### src/rtl/control_unit_legv8.sv
// control_unit_legv8: three-cycle FETCH/DECODE/EXECUTE sequencer for the LEGv8
// datapath. Holds PC, IR and latched ALU flags. Decodes IR into the 25-bit
// control word and 64-bit constant during EXECUTE. Resolves branches at the
// end of EXECUTE. An unrecognised opcode parks the unit in HALT until reset.
module control_unit_legv8 (
  input  logic        clock,
  input  logic        reset,
  input  logic [31:0] imem_data,
  input  logic [3:0]  status,
  output logic [63:0] imem_addr,
  output logic [24:0] control_word,
  output logic [63:0] constant,
  output logic [3:0]  flags,
  output logic        halted
);

  typedef enum logic [1:0] {
    S_FETCH   = 2'd0,
    S_DECODE  = 2'd1,
    S_EXECUTE = 2'd2,
    S_HALT    = 2'd3
  } state_t;

  typedef enum logic [3:0] {
    K_NONE  = 4'd0,
    K_RTYPE = 4'd1,
    K_SHIFT = 4'd2,
    K_ITYPE = 4'd3,
    K_LDUR  = 4'd4,
    K_STUR  = 4'd5,
    K_CB    = 4'd6,
    K_BCOND = 4'd7,
    K_B     = 4'd8
  } kind_t;

  localparam logic [4:0] FS_AND = 5'b00000;
  localparam logic [4:0] FS_ORR = 5'b00100;
  localparam logic [4:0] FS_ADD = 5'b01000;
  localparam logic [4:0] FS_SUB = 5'b01001;
  localparam logic [4:0] FS_EOR = 5'b01100;
  localparam logic [4:0] FS_LSL = 5'b10000;
  localparam logic [4:0] FS_LSR = 5'b10100;

  state_t      state_q, state_d;
  logic [63:0] pc_q, pc_d;
  logic [31:0] ir_q, ir_d;
  logic [3:0]  flags_q, flags_d;

  kind_t       kind_s;
  logic [4:0]  fs_s;
  logic        setf_s;
  logic [4:0]  sa_s, sb_s, da_s, cfs_s;
  logic        rw_s, mw_s, bsel_s, enm_s, ena_s;
  logic [63:0] imm_s, off_s;
  logic        take_s;
  logic [24:0] cw_s;
  logic [63:0] k_s;

  // B.cond evaluation on flags {V, C, N, Z}; codes 14 and 15 always taken.
  function automatic logic cond_taken(input logic [3:0] cond, input logic [3:0] f);
    logic v, c, n, z, gt, r;
    v  = f[3];
    c  = f[2];
    n  = f[1];
    z  = f[0];
    gt = ~z & (n == v);
    case (cond)
      4'd0:    r = z;
      4'd1:    r = ~z;
      4'd2:    r = c;
      4'd3:    r = ~c;
      4'd4:    r = n;
      4'd5:    r = ~n;
      4'd6:    r = v;
      4'd7:    r = ~v;
      4'd8:    r = c & ~z;
      4'd9:    r = ~(c & ~z);
      4'd10:   r = (n == v);
      4'd11:   r = (n != v);
      4'd12:   r = gt;
      4'd13:   r = ~gt;
      default: r = 1'b1;
    endcase
    return r;
  endfunction

  // Classify IR by opcode, trying the longest (11-bit) patterns first.
  always_comb begin
    kind_s = K_NONE;
    fs_s   = FS_ADD;
    setf_s = 1'b0;
    case (ir_q[31:21])
      11'b10001011000: begin kind_s = K_RTYPE; fs_s = FS_ADD; end
      11'b11001011000: begin kind_s = K_RTYPE; fs_s = FS_SUB; end
      11'b10001010000: begin kind_s = K_RTYPE; fs_s = FS_AND; end
      11'b10101010000: begin kind_s = K_RTYPE; fs_s = FS_ORR; end
      11'b11001010000: begin kind_s = K_RTYPE; fs_s = FS_EOR; end
      11'b10101011000: begin kind_s = K_RTYPE; fs_s = FS_ADD; setf_s = 1'b1; end
      11'b11101011000: begin kind_s = K_RTYPE; fs_s = FS_SUB; setf_s = 1'b1; end
      11'b11010011011: begin kind_s = K_SHIFT; fs_s = FS_LSL; end
      11'b11010011010: begin kind_s = K_SHIFT; fs_s = FS_LSR; end
      11'b11111000010: kind_s = K_LDUR;
      11'b11111000000: kind_s = K_STUR;
      default: begin
        case (ir_q[31:22])
          10'b1001000100: begin kind_s = K_ITYPE; fs_s = FS_ADD; end
          10'b1011000100: begin kind_s = K_ITYPE; fs_s = FS_ADD; setf_s = 1'b1; end
          10'b1101000100: begin kind_s = K_ITYPE; fs_s = FS_SUB; end
          10'b1111000100: begin kind_s = K_ITYPE; fs_s = FS_SUB; setf_s = 1'b1; end
          10'b1001001000: begin kind_s = K_ITYPE; fs_s = FS_AND; end
          10'b1011001000: begin kind_s = K_ITYPE; fs_s = FS_ORR; end
          10'b1101001000: begin kind_s = K_ITYPE; fs_s = FS_EOR; end
          default: begin
            case (ir_q[31:24])
              8'b10110100, 8'b10110101: kind_s = K_CB;
              8'b01010100:              kind_s = K_BCOND;
              default: begin
                if (ir_q[31:26] == 6'b000101) begin
                  kind_s = K_B;
                end else begin
                  kind_s = K_NONE;
                end
              end
            endcase
          end
        endcase
      end
    endcase
  end

  // Build control fields, constant and branch outcome for the classified instruction.
  always_comb begin
    sa_s   = 5'd0;
    sb_s   = 5'd0;
    da_s   = 5'd0;
    rw_s   = 1'b0;
    mw_s   = 1'b0;
    cfs_s  = 5'd0;
    bsel_s = 1'b0;
    enm_s  = 1'b0;
    ena_s  = 1'b0;
    imm_s  = 64'd0;
    off_s  = 64'd0;
    take_s = 1'b0;
    case (kind_s)
      K_RTYPE: begin
        sa_s = ir_q[9:5]; sb_s = ir_q[20:16]; da_s = ir_q[4:0];
        rw_s = 1'b1; cfs_s = fs_s; ena_s = 1'b1;
      end
      K_SHIFT: begin
        sa_s = ir_q[9:5]; da_s = ir_q[4:0]; rw_s = 1'b1; cfs_s = fs_s;
        bsel_s = 1'b1; ena_s = 1'b1; imm_s = {58'd0, ir_q[15:10]};
      end
      K_ITYPE: begin
        sa_s = ir_q[9:5]; da_s = ir_q[4:0]; rw_s = 1'b1; cfs_s = fs_s;
        bsel_s = 1'b1; ena_s = 1'b1; imm_s = {52'd0, ir_q[21:10]};
      end
      K_LDUR: begin
        sa_s = ir_q[9:5]; da_s = ir_q[4:0]; rw_s = 1'b1; cfs_s = FS_ADD;
        bsel_s = 1'b1; enm_s = 1'b1; imm_s = {{55{ir_q[20]}}, ir_q[20:12]};
      end
      K_STUR: begin
        sa_s = ir_q[9:5]; sb_s = ir_q[4:0]; mw_s = 1'b1; cfs_s = FS_ADD;
        bsel_s = 1'b1; imm_s = {{55{ir_q[20]}}, ir_q[20:12]};
      end
      K_CB: begin
        // IR[24] separates CBNZ (1) from CBZ (0); Z comes live from the datapath.
        sa_s = ir_q[4:0]; bsel_s = 1'b1; cfs_s = FS_ADD;
        off_s  = {{43{ir_q[23]}}, ir_q[23:5], 2'b00};
        take_s = ir_q[24] ? ~status[0] : status[0];
      end
      K_BCOND: begin
        off_s  = {{43{ir_q[23]}}, ir_q[23:5], 2'b00};
        take_s = cond_taken(ir_q[3:0], flags_q);
      end
      K_B: begin
        off_s  = {{36{ir_q[25]}}, ir_q[25:0], 2'b00};
        take_s = 1'b1;
      end
      default: begin
        take_s = 1'b0;
      end
    endcase
  end

  // Sequencer next state, PC/IR/flag updates and ungated EXECUTE outputs.
  always_comb begin
    state_d = state_q;
    pc_d    = pc_q;
    ir_d    = ir_q;
    flags_d = flags_q;
    cw_s    = 25'd0;
    k_s     = 64'd0;
    case (state_q)
      S_FETCH: state_d = S_DECODE;
      S_DECODE: begin
        ir_d    = imem_data;
        state_d = S_EXECUTE;
      end
      S_EXECUTE: begin
        if (kind_s == K_NONE) begin
          state_d = S_HALT;
        end else begin
          state_d = S_FETCH;
          cw_s    = {sa_s, sb_s, da_s, rw_s, mw_s, cfs_s, bsel_s, enm_s, ena_s};
          k_s     = imm_s;
          if (take_s) begin
            pc_d = pc_q + off_s;
          end else begin
            pc_d = pc_q + 64'd4;
          end
          if (setf_s) begin
            flags_d = status;
          end else begin
            flags_d = flags_q;
          end
        end
      end
      S_HALT:  state_d = S_HALT;
      default: state_d = S_FETCH;
    endcase
  end

  // Suppress all datapath writes in any cycle where reset is asserted.
  always_comb begin
    if (reset) begin
      control_word = 25'd0;
      constant     = 64'd0;
    end else begin
      control_word = cw_s;
      constant     = k_s;
    end
  end

  // State, PC, IR and flag registers with synchronous reset.
  always_ff @(posedge clock) begin
    if (reset) begin
      state_q <= S_FETCH;
      pc_q    <= 64'd0;
      ir_q    <= 32'd0;
      flags_q <= 4'd0;
    end else begin
      state_q <= state_d;
      pc_q    <= pc_d;
      ir_q    <= ir_d;
      flags_q <= flags_d;
    end
  end

  assign imem_addr = pc_q;
  assign flags     = flags_q;
  assign halted    = (state_q == S_HALT);

endmodule
### config.mk
export PLATFORM = asap7
export DESIGN_NAME = control_unit_legv8
export DESIGN_NICKNAME = d
export VERILOG_FILES = /design/src/rtl/control_unit_legv8.sv
export SDC_FILE = /design/constraint.sdc
export NUM_CORES = 1
export LEC_CHECK = 0
export BUFFER_PORTS_ARGS = -buffer_cell BUFx2_ASAP7_75t_R
export CAP_MARGIN = 20
export CORE_MARGIN = 1
export CORE_UTILIZATION = 50
export CORNER = TC
export DETAILED_ROUTE_END_ITERATION = 16
export PLACE_DENSITY_LB_ADDON = 0.25
export SLEW_MARGIN = 10
export SYNTH_ARGS = -nofsm -noshare
export SYNTH_HDL_FRONTEND = slang
export SYNTH_SLANG_ARGS = --single-unit
### constraint.sdc
# times in ps, capacitances in fF
create_clock -name clock -period 670 [get_ports clock]
set_input_delay 33.5 -clock clock [delete_from_list [all_inputs] [get_ports clock]]
set_output_delay 33.5 -clock clock [all_outputs]
set_load 0.5 [all_outputs]
==> results by group <==
Power
  – Overall power: between 400 and 500 µW
  – Power per cell area: roughly 2300 nW/µm²
  – Worst IR drop on VDD: approximately 0.0015 V
  – Leakage: between 0.15 and 0.2 µW

Critical path
  – Worst Path Arrival: around 720 ps
  – Reg2Reg Depth: 15
  – Worst R2R End: imem_addr[62]$_SDFFE_PP0P_
  – Startpoint Class: flop
  – R2R setup slack: between 10 and 15 ps
  – Worst Setup End Kind: flop
  – Required time worst endpoint: approximately 730 ps
  – Crit-path max FO: 16
  – Reg2Reg Launch Point: ir_q[27]$_SDFFE_PP0P_
  – Setup Crit Path Kind: reg -> reg

Synth
  – Synth Register Bits: 100
  – Syn_area_per_cell: between 0.1 and 0.15 µm²
  – Yosys warnings: 1
  – Ys flop type: DFFHQNx1
  – Synth Cell Area: around 160 µm²
  – Synth cell types: 49
  – Cells after synthesis: between 1000 and 1500
  – Sequential-to-total area share from yosys stat: between 15 and 20%
  – Fraction of registers with async set/reset: 0%

Die
  – Die Wd: ~20 µm
  – Core footprint: about 320 µm²
  – Die Ht: around 20 µm
  – Initial Util: about half
  – Row cnt: 66
  – Top-Level Pins: roughly 200
  – Die ar.: 399 µm²

Clock network
  – Clock transition at path regs: approximately 40 ps
  – TritonCTS Buffers: 9
  – CTS tree: done
  – CTS max path bufs: 2
  – CTS root buffer: BUFx4
  – Number of gates resized after cts: 0
  – Clock latency at the later pin of the worst-skew pair: 75 ps
  – Depth of the CTS H-tree: 3
  – Clock sink total: 100

Cells and area
  – Fill cells: between 1500 and 2000
  – Area of the multi-input gates: ~110 µm²
  – Most frequent cells in the layout: 230 x BUFx2, 116 x AO21x1, 109 x INVx1, 100 x DFFHQNx1, 83 x NAND2x1
  – ANT cells: 0
  – Commonest non-fill, non-tap cell in the layout: BUFx2
  – Area delta synth->final: 8.68%
  – Net count, final: about 1600
  – Layout cell share with drive strength beyond 1: between 40 and 50%
  – Sequential cell area: 29.2 µm²

STA
  – Sum Neg Setup Slack: 0 ps
  – Layout Skew: between 7 and 8 ps
  – # setup viols final: 0
  – Max Slew Vio Count: 0
  – Worst Tran Pin Value: ~170 ps
  – Fmax: 1.52 GHz
  – Post-route setup slack: ~11 ps
  – Tcrit/Tclk final: between 90% and 100%
  – Fin crit period: 659 ps
  – Final hold viol count: 0
  – Unrepaired setup endpoints after global routing: false
  – Worst slew margin: 46.3%

Global routing
  – Largest net degree at the start of global routing: 53
  – First-pass GRT wire length: 6790 µm
  – Total Routing Usage GR: a little over an eighth
  – Number of global-route vias before repair: approximately 13000
  – Gr ovfl total: 0

Job
  – Max-Cap Viols: 0

Placed design
  – Pre-CTS WS: 28.5 ps
  – IO buf count: approximately 190
  – GP Congestion: 0.592
  – Dpl hpwl: 3480 µm

Detailed routing
  – WL/cell: 2.69 µm
  – DRT iter0 DRCs: 370
  – Antenna Violating Nets Remaining: 0
  – Drt first pass iters: 4
  – Vias post-DR: 14400
  – Vias per cell: approximately 8.6
  – Post-Route WL: 4500 µm
  – Residual DRC: 0

Status
  – Run status: finished clean

Hold path
  – Hold Crit Class: in -> reg
  – Worst hold path depth: 3
  – Worst Hold Launch: imem_data[26]
  – Hold path endpoint: ir_q[26]$_SDFFE_PP0P_
==> metrics by stage <==
step	cells	hold WS, ps	util (%)	instance area, µm²
6_report	1670	0.705	54.9	175
5_1_grt	1670	0.0357	54.9	175
4_1_cts	1666	1.63	54.8	175
3_5_place_dp	1614	60.5	53.1	170
3_3_place_gp	1614	60.6	53.1	170
2_1_floorplan	1429	52.9	-	162
==> Yosys cell counts (2+ instances only) <==
master	count	share of area, %
BUFx2	157	7.1
AO21x1	116	6.3
INVx1	110	3.0
DFFHQNx1	100	18
NAND2x1	83	4.5
AND3x1	79	4.3
AND2x2	69	3.7
AND4x1	69	4.4
OA211x2	63	4.6
OA21x2	55	3.5
OR3x1	55	3.0
AO32x1	52	3.8
XNOR2x2	52	5.2
NOR2x1	50	2.7
AOI21x1	40	2.9
OR2x2	32	1.7
OAI21x1	29	2.1
OAI22x1	25	2.3
AO221x1	20	1.8
OA22x2	18	1.6
OR4x1	16	1.0
MAJx2	15	1.2
OR5x1	15	1.1
XOR2x2	15	1.5
AND5x1	11	0.79
AO31x2	9	1.3
BUFx3	9	0.49
AOI22x1	8	0.72
AO211x2	6	0.87
AOI211x1	6	0.65
BUFx6f	6	0.54
NAND3x1	6	0.60
AO22x1	4	0.33
AOI221x1	4	0.51
AO21x2	3	0.19
NOR3x1	3	0.30
AO33x2	2	0.18
BUFx4f	2	0.14
OA31x2	2	0.27
XNOR2x1	2	0.22
==> sequential cells by signal, summed over array words and instances (netlist names) <==
signal / flops
flags: 4
imem_addr: 62
state_q: 2
ir_q: 32
==> cell type report <==
| class | instances | share of cell area (%) |
|---|---|---|
| multi-input cells | 1041 | 65.0 |
| clock inverters | 4 | 0.640 |
| tie cells | 3 | 0.0748 |
| clock buffers | 12 | 1.09 |
| flip-flops and latches | 100 | 16.6 |
| repair buffers | 267 | 11.6 |
| well taps | 132 | 2.19 |
| inverters | 111 | 2.78 |
==> worst max-delay path, cell delays in order (launching register included) <==
cell and delay, ps:
DFFHQNx1 68, INVx1 28, OR4x1 37, OA31x2 58, AND4x2 70, AO221x1 54, FAx1 33, OA21x2 27
OA22x2 29, AO221x2 43, AO21x2 37, AO21x2 38, AOI21x1 24, OR3x1 28, AND5x1 43, OR4x2 18
==> layer usage <==
layer / routed length (µm) / part of all wire [%] / vias to the layer above / track usage (%)
M1: - / - / 5382 / -
M4: 484 / 11 / 149 / 3.52
M5: 121 / 2.7 / 0 / 2.47
M2: 1570 / 35 / 7734 / 28.3
M7: 0 / 0 / - / 0
M3: 2320 / 52 / 1149 / 28.5
M6: 0 / 0 / 0 / 0
==> report_power, final <==
group	internal, µW	total [µW]	switching (µW)	leakage (µW)
clock	61.6	135	73.1	0.00327
sequential	185	199	13.8	0.0221
combinational	32.8	70.8	37.9	0.161
total	279	404	125	0.186
==> worst max-delay path by stage <==
stage	start	to	slack [ps]
6_report	ir_q[27]$_SDFFE_PP0P_	imem_addr[62]$_SDFFE_PP0P_	11
5_1_grt	ir_q[24]$_SDFFE_PP0P_	imem_addr[62]$_SDFFE_PP0P_	1
4_1_cts	ir_q[27]$_SDFFE_PP0P_	imem_addr[62]$_SDFFE_PP0P_	20
3_5_place_dp	ir_q[24]$_SDFFE_PP0P_	imem_addr[62]$_SDFFE_PP0P_	29
3_3_place_gp	ir_q[24]$_SDFFE_PP0P_	imem_addr[62]$_SDFFE_PP0P_	38
2_1_floorplan	ir_q[24]$_SDFFE_PP0P_	imem_addr[62]$_SDFFE_PP0P_	40
==> what timing repair did <==
action	CTS	global route
setup endpoints to repair	0	1
setup buffers	0	2
hold buffers	36	2
hold endpoints to repair	36	2
==> kinds of logic after synthesis <==
family / after synthesis / synth area share [%]
and+or+nand+nor: 491 / 28.3
AOI/OAI and AO/OA: 465 / 34.1
buffers and inverters: 285 / 11.3
DFF: 100 / 18.1
xor gates and xnor gates: 69 / 6.87
adders and majority gates: 16 / 1.35
other: 1 / 0.0271
(Power assumes the default switching activity.)
